<file path="src/rtl/id_ex_stage_pkg.sv">
// id_ex_stage_pkg: control-vector layout and NOP encoding shared by the ID/EX stage.
package id_ex_stage_pkg;
    localparam int CTRL_WIDTH     = 12;
    localparam int CTRL_JMP       = 11;
    localparam int CTRL_BRANCH_NE = 10;
    localparam int CTRL_BRANCH_EQ = 9;
    localparam int CTRL_ALU_OP_HI = 8;
    localparam int CTRL_ALU_OP_LO = 6;
    localparam int CTRL_ALU_SRC   = 5;
    localparam int CTRL_REG_DST   = 4;
    localparam int CTRL_REG_WRITE = 3;
    localparam int CTRL_MEM_READ  = 2;
    localparam int CTRL_MEM_WRITE = 1;
    localparam int CTRL_MEM_TO_REG = 0;
    localparam logic [CTRL_WIDTH-1:0] CTRL_NOP = 12'h000;
endpackage

</file>
<file path="src/rtl/id_ex_stage_hazard_detect_unit.sv">
// hazard_detect_unit: combinational load-use detection and PC / IF/ID stall request.
module hazard_detect_unit #(
    parameter int REG_ADDR_WIDTH = 5
) (
    input  logic                      reset,
    input  logic                      id_valid,
    input  logic                      id_alu_src,
    input  logic                      id_mem_write,
    input  logic                      id_branch_ne,
    input  logic                      id_branch_eq,
    input  logic [REG_ADDR_WIDTH-1:0] id_rs,
    input  logic [REG_ADDR_WIDTH-1:0] id_rt,
    input  logic                      ex_valid,
    input  logic                      ex_mem_read,
    input  logic [REG_ADDR_WIDTH-1:0] ex_rt,
    input  logic                      hold,
    output logic                      load_use,
    output logic                      stall
);
    logic use_rt;
    assign use_rt   = ~id_alu_src | id_mem_write | id_branch_ne | id_branch_eq;
    assign load_use = ex_valid & ex_mem_read & (ex_rt != '0) & id_valid &
                      ((ex_rt == id_rs) | (use_rt & (ex_rt == id_rt)));
    // Held low during reset so upstream stages are never frozen by a stale hold.
    assign stall    = reset & (load_use | hold);
endmodule

</file>
<file path="src/rtl/id_ex_stage.sv">
// id_ex_stage: ID/EX pipeline register with load-use bubbles, hold and flush handling.
// Optional hazard statistics counters are built when ID_EX_HAZARD_STATS_EN is defined.
module id_ex_stage #(
    parameter int DATA_WIDTH     = 32,
    parameter int CTRL_WIDTH     = 12,
    parameter int REG_ADDR_WIDTH = 5
) (
    input  logic                      clk,
    input  logic                      reset,
    input  logic                      id_valid_i,
    input  logic [CTRL_WIDTH-1:0]     id_ctrl_i,
    input  logic [DATA_WIDTH-1:0]     id_pc_plus_4_i,
    input  logic [DATA_WIDTH-1:0]     id_read_data_1_i,
    input  logic [DATA_WIDTH-1:0]     id_read_data_2_i,
    input  logic [DATA_WIDTH-1:0]     id_imm_ext_i,
    input  logic [REG_ADDR_WIDTH-1:0] id_rs_i,
    input  logic [REG_ADDR_WIDTH-1:0] id_rt_i,
    input  logic [REG_ADDR_WIDTH-1:0] id_rd_i,
    input  logic [REG_ADDR_WIDTH-1:0] id_shamt_i,
    input  logic [5:0]                id_funct_i,
    input  logic                      flush_i,
    input  logic                      hold_i,
    output logic                      stall_o,
    output logic                      ex_valid_o,
    output logic [CTRL_WIDTH-1:0]     ex_ctrl_o,
    output logic [DATA_WIDTH-1:0]     ex_pc_plus_4_o,
    output logic [DATA_WIDTH-1:0]     ex_read_data_1_o,
    output logic [DATA_WIDTH-1:0]     ex_read_data_2_o,
    output logic [DATA_WIDTH-1:0]     ex_imm_ext_o,
    output logic [REG_ADDR_WIDTH-1:0] ex_rs_o,
    output logic [REG_ADDR_WIDTH-1:0] ex_rt_o,
    output logic [REG_ADDR_WIDTH-1:0] ex_rd_o,
    output logic [REG_ADDR_WIDTH-1:0] ex_shamt_o,
    output logic [5:0]                ex_funct_o,
    output logic [31:0]               bubble_count_o,
    output logic [31:0]               flush_count_o
);
    import id_ex_stage_pkg::*;

    logic load_use, flush_pending, flush_now, take;

    hazard_detect_unit #(.REG_ADDR_WIDTH(REG_ADDR_WIDTH)) u_hazard (
        .reset        (reset),
        .id_valid     (id_valid_i),
        .id_alu_src   (id_ctrl_i[CTRL_ALU_SRC]),
        .id_mem_write (id_ctrl_i[CTRL_MEM_WRITE]),
        .id_branch_ne (id_ctrl_i[CTRL_BRANCH_NE]),
        .id_branch_eq (id_ctrl_i[CTRL_BRANCH_EQ]),
        .id_rs        (id_rs_i),
        .id_rt        (id_rt_i),
        .ex_valid     (ex_valid_o),
        .ex_mem_read  (ex_ctrl_o[CTRL_MEM_READ]),
        .ex_rt        (ex_rt_o),
        .hold         (hold_i),
        .load_use     (load_use),
        .stall        (stall_o)
    );

    assign flush_now = flush_i | flush_pending;
    assign take      = ~(flush_now | load_use);

    // A flush seen during hold is remembered and applied on the first free edge.
    always_ff @(posedge clk or negedge reset) begin
        if (!reset) begin
            flush_pending    <= 1'b0;
            ex_valid_o       <= 1'b0;
            ex_ctrl_o        <= CTRL_NOP;
            ex_pc_plus_4_o   <= '0;
            ex_read_data_1_o <= '0;
            ex_read_data_2_o <= '0;
            ex_imm_ext_o     <= '0;
            ex_rs_o          <= '0;
            ex_rt_o          <= '0;
            ex_rd_o          <= '0;
            ex_shamt_o       <= '0;
            ex_funct_o       <= '0;
        end else if (hold_i) begin
            flush_pending    <= flush_pending | flush_i;
        end else begin
            flush_pending    <= 1'b0;
            ex_valid_o       <= take & id_valid_i;
            ex_ctrl_o        <= (take && id_valid_i) ? id_ctrl_i : CTRL_NOP;
            ex_pc_plus_4_o   <= take ? id_pc_plus_4_i   : '0;
            ex_read_data_1_o <= take ? id_read_data_1_i : '0;
            ex_read_data_2_o <= take ? id_read_data_2_i : '0;
            ex_imm_ext_o     <= take ? id_imm_ext_i     : '0;
            ex_rs_o          <= take ? id_rs_i          : '0;
            ex_rt_o          <= take ? id_rt_i          : '0;
            ex_rd_o          <= take ? id_rd_i          : '0;
            ex_shamt_o       <= take ? id_shamt_i       : '0;
            ex_funct_o       <= take ? id_funct_i       : '0;
        end
    end

`ifdef ID_EX_HAZARD_STATS_EN
    logic [31:0] bubble_count, flush_count;
    always_ff @(posedge clk or negedge reset) begin
        if (!reset) begin
            bubble_count <= '0;
            flush_count  <= '0;
        end else if (!hold_i) begin
            if (!flush_now && load_use && bubble_count != '1)
                bubble_count <= bubble_count + 32'd1;
            if (flush_now && flush_count != '1)
                flush_count <= flush_count + 32'd1;
        end
    end
    assign bubble_count_o = bubble_count;
    assign flush_count_o  = flush_count;
`else
    assign bubble_count_o = '0;
    assign flush_count_o  = '0;
`endif
endmodule

</file>
<file path="config.mk">
export PLATFORM = ihp-sg13g2
export DESIGN_NAME = id_ex_stage
export DESIGN_NICKNAME = d
export VERILOG_FILES = /design/src/rtl/id_ex_stage_pkg.sv /design/src/rtl/id_ex_stage_hazard_detect_unit.sv /design/src/rtl/id_ex_stage.sv
export SDC_FILE = /design/constraint.sdc
export NUM_CORES = 1
export LEC_CHECK = 0
export ABC_AREA = 1
export BUFFER_PORTS_ARGS = -buffer_cell sg13g2_buf_2
export CAP_MARGIN = 30
export CORE_MARGIN = 18
export CORE_UTILIZATION = 52
export CTS_BUF_LIST = sg13g2_buf_16
export DETAILED_ROUTE_END_ITERATION = 16
export GPL_TIMING_DRIVEN = 0
export HOLD_SLACK_MARGIN = 0.06
export PLACE_DENSITY = 0.94
export SLEW_MARGIN = 25
export SYNTH_ARGS = -nofsm -noshare
export SYNTH_HDL_FRONTEND = slang
export SYNTH_SLANG_ARGS = --single-unit
export TNS_END_PERCENT = 100
</file>
<file path="constraint.sdc">
create_clock -name clk -period 3 [get_ports clk]
set_input_delay 0.6 -clock clk [delete_from_list [all_inputs] [get_ports clk]]
set_output_delay 0.6 -clock clk [all_outputs]
set_load 0.01 [all_outputs]
</file>
==> impl_metrics.tcl, run 1 <==
set metrics [dict create \
    timing.fmax_mhz 454.1 \
    violations "fanout limit" \
    hold_ws_ns 0.2910 \
    worst_setup_path_end_kind "register" \
    cts_num_sinks 168 \
    vias 8582 \
    routed_via_density 6.113 \
    yosysTopAreaCell "dfrbpq_1" \
    worst_slew_pin_slew_ns 0.6748 \
    clkLatencyLatePin_ns 0.29 \
    hold_start "ex_pc_plus_4_o[7]$_DFFE_PN0N_" \
    place_congestion 0.6177 \
    avgRoutedWirePerCell_um 33.63 \
    grtUsageTotal_pct 14.92 \
    grt_overflow 0 \
    hold_end "ex_pc_plus_4_o[7]$_DFFE_PN0N_" \
    netlist_instances 845 \
    critical_path.startpoint "id_rs_i[0]" \
    drt_iter0_drc 686 \
    cap_violations 0 \
    fin_skew_ns 0.008495 \
    ys_top_cells_by_area "dfrbpq_1 57%, nand2_1 17%, nand4_1 13%" \
    synth.distinct_cells 20 \
    antenna_found_initial 0 \
    cts.clk_slew.worst_paths_ns 0.02 \
    leakagePower_nw 575.8 \
    cts_hold_buf 0 \
    grt_max_degree 17 \
    nets 1569 \
    hold_viol 0 \
    io_pins 403 \
    synth.top_cell.area_share_pct 57.29 \
    fp.coreArea_mm2 0.02692 \
    synth_seq_cells 168 \
    rsz0062_at_grt "false" \
    fin_crit_sh_pct 73.41 \
    cts_root_buffer "buf_16" \
    reg2reg_to "ex_imm_ext_o[20]$_DFFE_PN0N_" \
    crit_path_start_kind "input port" \
    post-route-min-period_ns 2.202 \
    r2r_start "ex_rt_o[1]$_DFFE_PN0N_" \
    syn_area_per_cell_um2 17.00 \
    cts_tree "built" \
    setup_tns_ns 0 \
    start_util_pct 53.37 \
    vdd_drop_max_mv 8.491 \
    final_max_slew_viol_count 0 \
    crit_type "input port to register" \
    drv_fanout 1 \
    firstDrtPassIters 5 \
    final_cell_mix "356 x buf_2, 336 x nand2_1, 208 x buf_1" \
    setup_viol 0 \
    routed_wl_mm 47.21 \
    outcome "finished, violations left" \
    power_density_mw_per_mm2 341.2 \
    ctsLongestPathBuffers 3 \
    hp-class "register to register" \
    n_antenna_cell 0 \
    die_area_mm2 0.04089 \
    yosys_warnings 1 \
    num_rows 43 \
    fill_cells 1028 \
    htree_levels 5 \
    seq_area_mm2 0.008230 \
    rrSetupSlack_ns 0.92 \
    dieHeight_um 202.2 \
    cts_setup_buffers 0 \
    worstRegToRegCells 12 \
    die_x_um 202.2 \
    yosysSeqAreaShare_pct 57.29 \
    drc 0 \
    tap_cells 0 \
    crit_required_ns 3.15 \
    hpwl_mm 34.81 \
    grt_pass1_vias 8338 \
    slew_headroom_pct 73.09 \
    final_common_cell "buf_2" \
    critPathArrivalTime_ns 2.35 \
    netlist_area_mm2 0.01437 \
    cts_buffers 49 \
    grt_pass1_wl_mm 68.16 \
    cp_max_fo 8 \
    cts-resized-gates 0 \
    portBuffers 337 \
    min_path_cells 2 \
    drtAntennaViolNets 0 \
    drive_gt1_share_pct 30.41 \
    syn_to_final_growth_pct 45.39 \
    multiInputGateArea_mm2 0.004570 \
]
-- cell usage after synthesis, drive strengths merged --
| library cell | n |
|---|---|
| a21oi | 2 |
| nor3 | 1 |
| nand2 | 340 |
| xor2 | 5 |
| xnor2 | 5 |
| o21ai | 1 |
| nor2 | 9 |
| buf | 140 |
| and2 | 1 |
| dfrbpq | 168 |
| nand4 | 166 |
| tielo | 1 |
| nand3 | 2 |
| inv | 4 |
-- layer usage --
layer | track usage [%] | wire length [um] | vias up
Metal5 | 0 | 41 | -
Metal4 | 1.856 | 4122 | 11
Metal3 | 20.52 | 18970 | 515
Metal1 | - | - | 3995
Metal2 | 39.80 | 24080 | 4061
-- logic make-up (layout without fill, tap and decap cells) --
logic type	count (synthesis)	in the layout	share of synthesized area [%]
simple gates	519	519	30.61
compound gates	3	3	0.1894
xor+xnor	10	10	1.010
flops	168	168	57.29
buf+inv	144	640	10.85
other cells	1	64	0.05052
-- state kept, by name, summed over array words and instances, names as in the netlist --
register	count
ex_funct_o	6
ex_ctrl_o	12
ex_rt_o	5
ex_rs_o	5
ex_read_data_2_o	32
ex_pc_plus_4_o	32
ex_shamt_o	5
ex_read_data_1_o	32
flush_pending	1
ex_imm_ext_o	32
ex_valid_o	1
ex_rd_o	5
-- worst max-delay path, stage by stage --
cell     delay (ns)
buf_2          0.08
xnor2_1        0.09
nand2_1        0.06
nor2_2         0.04
nand2_2        0.03
nand2_2        0.05
nand2_2        0.04
buf_8          0.09
buf_16         0.08
buf_1          0.51
buf_16         0.21
buf_1          0.17
nand4_1        0.16
nand2_1        0.13
-- through the flow --
step	worst slack [ns]	area [um^2]	total power (W)	std cells	utilization [%]
after floorplan	1.162	14820	0.003504	908	-
after global placement	-0.2960	17880	0.003792	1245	66.43
after detailed placement	0.5831	18620	0.003828	1347	69.18
after CTS	0.7743	20890	0.007111	1404	77.60
after global routing	0.7024	20890	0.007273	1404	77.60
final	0.7978	20890	0.007126	1404	77.60
-- area by class of cell --
type | instances | share of cell area, %
Buffer | 140 | 7.349
Clock buffer | 49 | 10.64
Clock inverter | 8 | 0.2085
Inverter | 4 | 0.1129
Multi-Input combinational cell | 532 | 21.88
Sequential cell | 168 | 39.40
Tie cell | 64 | 2.224
Timing Repair Buffer | 439 | 18.18
-- power breakdown --
group / switching, W / internal [W] / total [W]
Combinational: 0.000321 / 0.000233 / 0.000554
Sequential: 0.0000610 / 0.00323 / 0.00329
Clock: 0.000912 / 0.00237 / 0.00329
-- how the worst max path moves through the flow --
| stage | cells past startpoint | to | slack, ns |
|---|---|---|---|
| after detailed placement | 14 | ex_read_data_1_o[12]$_DFFE_PN0N_ | 0.58 |
| after floorplan | 9 | stall_o | 1.16 |
| after global routing | 12 | stall_o | 0.70 |
| final | 14 | ex_imm_ext_o[20]$_DFFE_PN0N_ | 0.80 |
| after global placement | 4 | stall_o | -0.30 |
| after CTS | 12 | stall_o | 0.77 |
Power figures use the tool's default switching activity.
==> inputs of run 2 (changes only) <==
--- a/config.mk
+++ b/config.mk
@@ -5,16 +5,16 @@
 export SDC_FILE = /design/constraint.sdc
 export NUM_CORES = 1
 export LEC_CHECK = 0
-export ABC_AREA = 1
+export ABC_AREA = 0
 export BUFFER_PORTS_ARGS = -buffer_cell sg13g2_buf_2
 export CAP_MARGIN = 30
 export CORE_MARGIN = 18
-export CORE_UTILIZATION = 52
+export CORE_UTILIZATION = 53
 export CTS_BUF_LIST = sg13g2_buf_16
 export DETAILED_ROUTE_END_ITERATION = 16
 export GPL_TIMING_DRIVEN = 0
 export HOLD_SLACK_MARGIN = 0.06
-export PLACE_DENSITY = 0.94
+export PLACE_DENSITY = 0.89
 export SLEW_MARGIN = 25
 export SYNTH_ARGS = -nofsm -noshare
 export SYNTH_HDL_FRONTEND = slang
==> constraint.sdc (replaced) <==
create_clock -name clk -period 2.2 [get_ports clk]
set_input_delay 0.44 -clock clk [delete_from_list [all_inputs] [get_ports clk]]
set_output_delay 0.44 -clock clk [all_outputs]
set_load 0.01 [all_outputs]
==> run 2 against run 1 <==
The flow still finishes with violations (fanout limit). Clock skew decreased by 0.0031 ns. Worst hold slack improved by 0.051 ns. Utilization decreased by 5.3 points. Sequential power increased by 44%. Cell count increased by 33%. Synthesized cell count increased by 47%. Power increased by 55%. Count of clock-buffer cells in the layout unchanged. Register-to-register slack got worse by 0.71 ns. Sequential cell count unchanged. Worst setup slack got worse by 0.70 ns. Synthesized area increased by 39%. Critical endpoint is now stall_o.
==> impl_metrics.tcl, run 2 <==
set metrics [dict create \
    synth-main-ff-cell "dfrbpq_1" \
    cp_num_buf_inv 4 \
    cts_root_buffer "buf_16" \
    portBuffers 336 \
    rsz0062_at_grt "false" \
    drv_fanout 1 \
    cts_setup_buffers 0 \
    fin_crit_sh_pct 95.50 \
    io_pins 403 \
    clkLatencyLatePin_ns 0.29 \
    die_x_um 229.8 \
    crit_path_start_kind "register" \
    grt_pass1_wl_mm 91.43 \
    grt_max_degree 17 \
    power_density_mw_per_mm2 410.4 \
    start_util_pct 53.40 \
    syn_area_per_cell_um2 16.05 \
    cts_num_sinks 168 \
    p_switching_w 0.002427 \
    drc 0 \
    violations "fanout limit" \
    drt_iter0_drc 1065 \
    place_inst 1816 \
    vias 12150 \
    syn_to_final_growth_pct 35.43 \
    stdcell_count 1873 \
    firstDrtPassIters 5 \
    fin_skew_ns 0.005348 \
    critPathArrivalTime_ns 1.66 \
    cts_tree "built" \
    cp_max_fo 8 \
    routed_wl_mm 62.11 \
    cts_buffers 49 \
    critical_path.top_delay_family "buffers and inverters" \
    intPower_w 0.008641 \
    final_cell_mix "385 x buf_2, 278 x buf_1, 168 x dfrbpq_1" \
    tap_cells 0 \
    avgRoutedWirePerCell_um 33.16 \
    n_antenna_cell 0 \
    synth.most_common_cell "dfrbpq_1" \
    setup_tns_ns 0 \
    netlist_instances 1241 \
    ctsLongestPathBuffers 3 \
    netlist_area_mm2 0.01991 \
    p_clk_share_pct 40.5 \
    crit_path_frequent_cell "o21ai_1" \
    synth_seq_cells 168 \
    yosys_warnings 1 \
    crit_slowest_cell "dfrbpq_1" \
    grt_pass1_vias 11980 \
    cts-resized-gates 1 \
    setup_viol 0 \
    crit_chain "or4_1 > o21ai_1 > buf_4 > buf_8 > buf_1 > or2_1 > o21ai_1 > buf_2" \
    yosysTopAreaCell "dfrbpq_1" \
    nets 2038 \
    synth.top_cell.area_share_pct 41.34 \
    routed_via_density 6.488 \
    comb_power_share_pct 16.7 \
    cts_hold_buf 0 \
    final_max_slew_viol_count 0 \
    num_rows 51 \
    pwr-share-seq_pct 42.8 \
    post-route-min-period_ns 2.101 \
    worst_slew_pin_slew_ns 0.5344 \
    max_stage_delay_ns 0.25 \
    hp-class "register to register" \
    cap_violations 0 \
    place_congestion 0.6046 \
    hold_viol 0 \
    synth.area.mux_share_pct 0 \
    outcome "finished, violations left" \
    drtAntennaViolNets 0 \
    grt_overflow 0 \
    dieHeight_um 229.8 \
    fp.coreArea_mm2 0.03729 \
    slew_headroom_pct 78.69 \
    hpwl_mm 48.79 \
    drive_gt1_share_pct 26.80 \
    cts.clk_slew.worst_paths_ns 0.02 \
    synth_comb_area_leader "simple AND/OR/NAND/NOR gates" \
    fill_cells 1642 \
    swShare_pct 21.93 \
    die_area_mm2 0.05283 \
    crit_required_ns 1.76 \
    crit_type "register to primary output" \
    vdd_drop_max_mv 8.141 \
    antenna_found_initial 0 \
    ys_top_cells_by_area "dfrbpq_1 41%, a221oi_1 12%, a22oi_1 8.8%" \
    synthSimpleGateAreaFrac_pct 22.03 \
    htree_levels 5 \
    timing.fmax_mhz 475.9 \
    yosysSeqAreaShare_pct 41.34 \
    final_common_cell "buf_2" \
    synth.distinct_cells 25 \
    grtUsageTotal_pct 15.07 \
    synth-compound-area-share_pct 21.51 \
    synth_xor_area_share_pct 0.7291 \
    worst_setup_path_end_kind "primary output" \
    leakagePower_nw 898.6 \
    ys_top_cells_by_count "168 x dfrbpq_1, 162 x a22oi_1, 161 x a221oi_1, 161 x and2_1, 161 x nand2b_1" \
]
==> run 2: power groups by stage <==
stage / clock network (W) / logic [W] / registers (W)
3_5_place_dp: 0 / 0.00180 / 0.00475
4_1_cts: 0.00449 / 0.00181 / 0.00473
6_report: 0.00449 / 0.00185 / 0.00474
2_1_floorplan: 0 / 0.000883 / 0.00479
5_1_grt: 0.00464 / 0.00198 / 0.00476
3_3_place_gp: 0 / 0.00162 / 0.00477
==> run 2: final timing paths <==
kind / from / to / slack [ns] / cells past startpoint
setup / recovery: ex_rt_o[3]$_DFFE_PN0N_ / stall_o / 0.1 / 8
hold / removal: ex_read_data_1_o[25]$_DFFE_PN0N_ / ex_read_data_1_o[25]$_DFFE_PN0N_ / 0.34 / 2
setup reg to reg: ex_rt_o[1]$_DFFE_PN0N_ / ex_read_data_2_o[6]$_DFFE_PN0N_ / 0.21 / 10
hold reg to reg: ex_read_data_1_o[25]$_DFFE_PN0N_ / ex_read_data_1_o[25]$_DFFE_PN0N_ / 0.34 / 2
max in group asynchronous: reset / ex_ctrl_o[10]$_DFFE_PN0N_ / 0.84 / 5
min in group asynchronous: reset / ex_read_data_2_o[2]$_DFFE_PN0N_ / 0.54 / 2
==> run 2: per-layer routing <==
| metal | vias up | GRT usage (%) | routed length (um) |
|---|---|---|---|
| Metal4 | 16 | 1.118 | 4787 |
| Metal2 | 5608 | 37.55 | 29650 |
| Metal5 | - | 0 | 106 |
| Metal1 | 5784 | - | - |
| Metal3 | 744 | 23.22 | 27570 |
==> run 2: cell type report <==
class / instances / area, um^2 / area share (%)
clock buffers: 49 / 2223 / 8.241
plain buffers: 216 / 2847 / 10.55
repair buffers: 512 / 4333 / 16.06
flip-flops and latches: 168 / 8230 / 30.51
multi-input cells: 854 / 8820 / 32.70
clock inverters: 8 / 43.55 / 0.1615
tie cells: 64 / 464.5 / 1.722
inverters: 2 / 10.89 / 0.04036
==> run 2: tightest hold or removal path, delay by kind of cell, from the launching register on <==
family | cells | cell delay, ns
flip-flops | 1 | 0.18
AND/OR/NAND/NOR | 1 | 0.04
AO/OA/AOI/OAI | 1 | 0.07
==> run 2: cells by family after synthesis <==
logic type	Yosys count
AOI/OAI and AO/OA	339
xor gates and xnor gates	10
buffers and inverters	218
DFF	168
other	1
and+or+nand+nor	505
==> run 2: stage by stage <==
step / cell area, um^2 / power [W] / setup WS (ns) / hold slack (ns) / util (%)
6_report: 26970 / 0.01107 / 0.09892 / 0.3421 / 72.33
4_1_cts: 26970 / 0.01104 / 0.01762 / 0.3319 / 72.31
2_1_floorplan: 20370 / 0.005676 / 0.6380 / 0.3168 / -
5_1_grt: 26970 / 0.01138 / 0.002378 / 0.3476 / 72.33
3_5_place_dp: 24700 / 0.006557 / -0.4534 / 0.3333 / 66.23
3_3_place_gp: 23420 / 0.006386 / -0.9537 / 0.3290 / 62.80
==> inputs of run 3 (changes only) <==
--- a/config.mk
+++ b/config.mk
@@ -5,16 +5,16 @@
 export SDC_FILE = /design/constraint.sdc
 export NUM_CORES = 1
 export LEC_CHECK = 0
-export ABC_AREA = 0
+export ABC_AREA = 1
 export BUFFER_PORTS_ARGS = -buffer_cell sg13g2_buf_2
-export CAP_MARGIN = 30
+export CAP_MARGIN = 20
 export CORE_MARGIN = 18
-export CORE_UTILIZATION = 53
+export CORE_UTILIZATION = 48
 export CTS_BUF_LIST = sg13g2_buf_16
 export DETAILED_ROUTE_END_ITERATION = 16
 export GPL_TIMING_DRIVEN = 0
 export HOLD_SLACK_MARGIN = 0.06
-export PLACE_DENSITY = 0.89
+export PLACE_DENSITY = 0.88
 export SLEW_MARGIN = 25
 export SYNTH_ARGS = -nofsm -noshare
 export SYNTH_HDL_FRONTEND = slang
==> run 3 against run 2 <==
The flow still finishes with violations (fanout limit). Cell count shrank 25%. Final area shrank 23%. Sequential power shrank 5.5%. Count of clock-buffer cells in the layout is the same. Sequential cell count is the same. Via count shrank 32%. Non-clock buffer count shrank 149.
==> impl_metrics.tcl, run 3 (synthesis gave the netlist of run 1 again) <==
set metrics [dict create \
    highest_layer "Metal5" \
    cap_violations 0 \
    nets 1569 \
    worst_slew_pin_slew_ns 0.3626 \
    dieHeight_um 209.0 \
    start_util_pct 49.01 \
    routed_via_density 5.908 \
    drv_fanout 1 \
    wl_metal2_mm 22.78 \
    n_antenna_cell 0 \
    grt_pass1_vias 8296 \
    power_density_mw_per_mm2 463.1 \
    die_x_um 209.0 \
    final_common_cell "buf_2" \
    grt_max_degree 17 \
    setup_tns_ns 0 \
    worst_slack_ns 0.4153 \
    hpwl_mm 34.48 \
    rsz0062_at_grt "false" \
    vias 8295 \
    leakagePower_nw 713.5 \
    tap_cells 0 \
    cp_max_fo 8 \
    drive_gt1_share_pct 30.48 \
    final_cell_mix "357 x buf_2, 336 x nand2_1, 207 x buf_1" \
    drt_iter0_drc 548 \
    crit_required_ns 1.76 \
    cts_root_buffer "buf_16" \
    multiInputGateArea_mm2 0.004570 \
    critPathArrivalTime_ns 1.34 \
    post-route-min-period_ns 1.785 \
    routed_wl_mm 44.47 \
    crit_path_start_kind "input port" \
    cts_setup_buffers 0 \
    num_rows 45 \
    fin_area_mm2 0.02089 \
    place_congestion 0.6162 \
    cts_num_sinks 168 \
    hold_viol 0 \
    timing.fmax_mhz 560.3 \
    wl_metal4_mm 2.517 \
    stdcell_count 1404 \
    ctsLongestPathBuffers 3 \
    crit_type "input port to primary output" \
    drc 0 \
    grt_pass1_wl_mm 65.39 \
    violations "fanout limit" \
    fin_crit_sh_pct 81.12 \
    cts_buffers 49 \
    wl_metal3_mm 19.12 \
    portBuffers 337 \
    syn_to_final_growth_pct 45.40 \
    place_worst_setup_slack_ns -0.1002 \
    avgRoutedWirePerCell_um 31.67 \
    hp-class "register to register" \
    grtUsageTotal_pct 13.30 \
    setup_viol 0 \
    drtAntennaViolNets 0 \
    io_pins 403 \
    htree_levels 5 \
    firstDrtPassIters 4 \
    cts_tree "built" \
    dpl_cell_area_mm2 0.01862 \
    place_inst 1347 \
    final_max_slew_viol_count 0 \
    grt_overflow 0 \
    seq_area_mm2 0.008230 \
    slew_headroom_pct 85.54 \
    die_area_mm2 0.04368 \
    antenna_found_initial 0 \
    vdd_drop_max_mv 7.599 \
    outcome "finished, violations left" \
    rrSetupSlack_ns 0.42 \
    fill_cells 1289 \
    cts.clk_slew.worst_paths_ns 0.02 \
    fin_skew_ns 0.02116 \
    clkLatencyLatePin_ns 0.30 \
    fp.coreArea_mm2 0.02931 \
    worst_setup_path_end_kind "primary output" \
]
==> run 3: cell count changes in the layout (fill, tap and decap cells not counted), moves of 42 or more <==
cell	previous run	this run
nand2b_1	161	0
nand4_1	0	166
buf_8	46	4
nand2_1	150	336
buf_1	278	207
a221oi_1	161	0
and2_1	161	1
a22oi_1	162	0
==> run 3: layout make-up <==
class | instances | area share, %
sequential | 168 | 39.40
multi-input combinational | 532 | 21.88
timing repair buffer | 439 | 18.19
clock buffer | 49 | 10.64
buffer | 140 | 7.348
tie | 64 | 2.224
clock inverter | 8 | 0.2085
inverter | 4 | 0.1129
==> run 3: power by group <==
part	total, W	switching (W)	internal [W]
registers	0.00448	0.0000780	0.00440
clock network	0.00445	0.00122	0.00323
logic	0.000745	0.000427	0.000318
total	0.00967	0.00172	0.00795
==> run 3: through the flow <==
stage / utilization (%) / power, W / hold slack, ns
floorplan: - / 0.004778 / 0.2739
global placement: 61.00 / 0.005173 / 0.2805
detailed placement: 63.53 / 0.005219 / 0.2828
CTS: 71.26 / 0.009666 / 0.2884
global route: 71.27 / 0.009907 / 0.2283
finish: 71.27 / 0.009674 / 0.2895
==> run 3: repair_timing <==
item / 4_1_cts / 5_1_grt
endpoints found under the setup margin: 0 / 4
hold buffers: 0 / 0
gates resized for setup: 0 / 1
==> run 3: routing by layer <==
| layer | up-vias | track usage (%) |
|---|---|---|
| Metal4 | 4 | 0.7025 |
| Metal3 | 383 | 19.97 |
| Metal2 | 3928 | 34.26 |
| Metal1 | 3980 | - |
| Metal5 | - | 0 |
==> run 3: critical path, stage by stage <==
cell     delay (ns)
buf_2          0.07
buf_1          0.15
buf_1          0.19
buf_1          0.25
inv_1          0.07
a21oi_1        0.07
buf_2          0.10
==> run 3: worst paths after layout <==
path,endpoint,cells past startpoint,start
hold reg to reg,ex_pc_plus_4_o[14]$_DFFE_PN0N_,2,ex_pc_plus_4_o[14]$_DFFE_PN0N_
max in group asynchronous,ex_pc_plus_4_o[4]$_DFFE_PN0N_,5,reset
hold / removal,ex_pc_plus_4_o[14]$_DFFE_PN0N_,2,ex_pc_plus_4_o[14]$_DFFE_PN0N_
setup reg to reg,ex_imm_ext_o[14]$_DFFE_PN0N_,12,ex_rt_o[1]$_DFFE_PN0N_
min in group asynchronous,ex_rt_o[1]$_DFFE_PN0N_,3,reset
setup / recovery,stall_o,7,reset
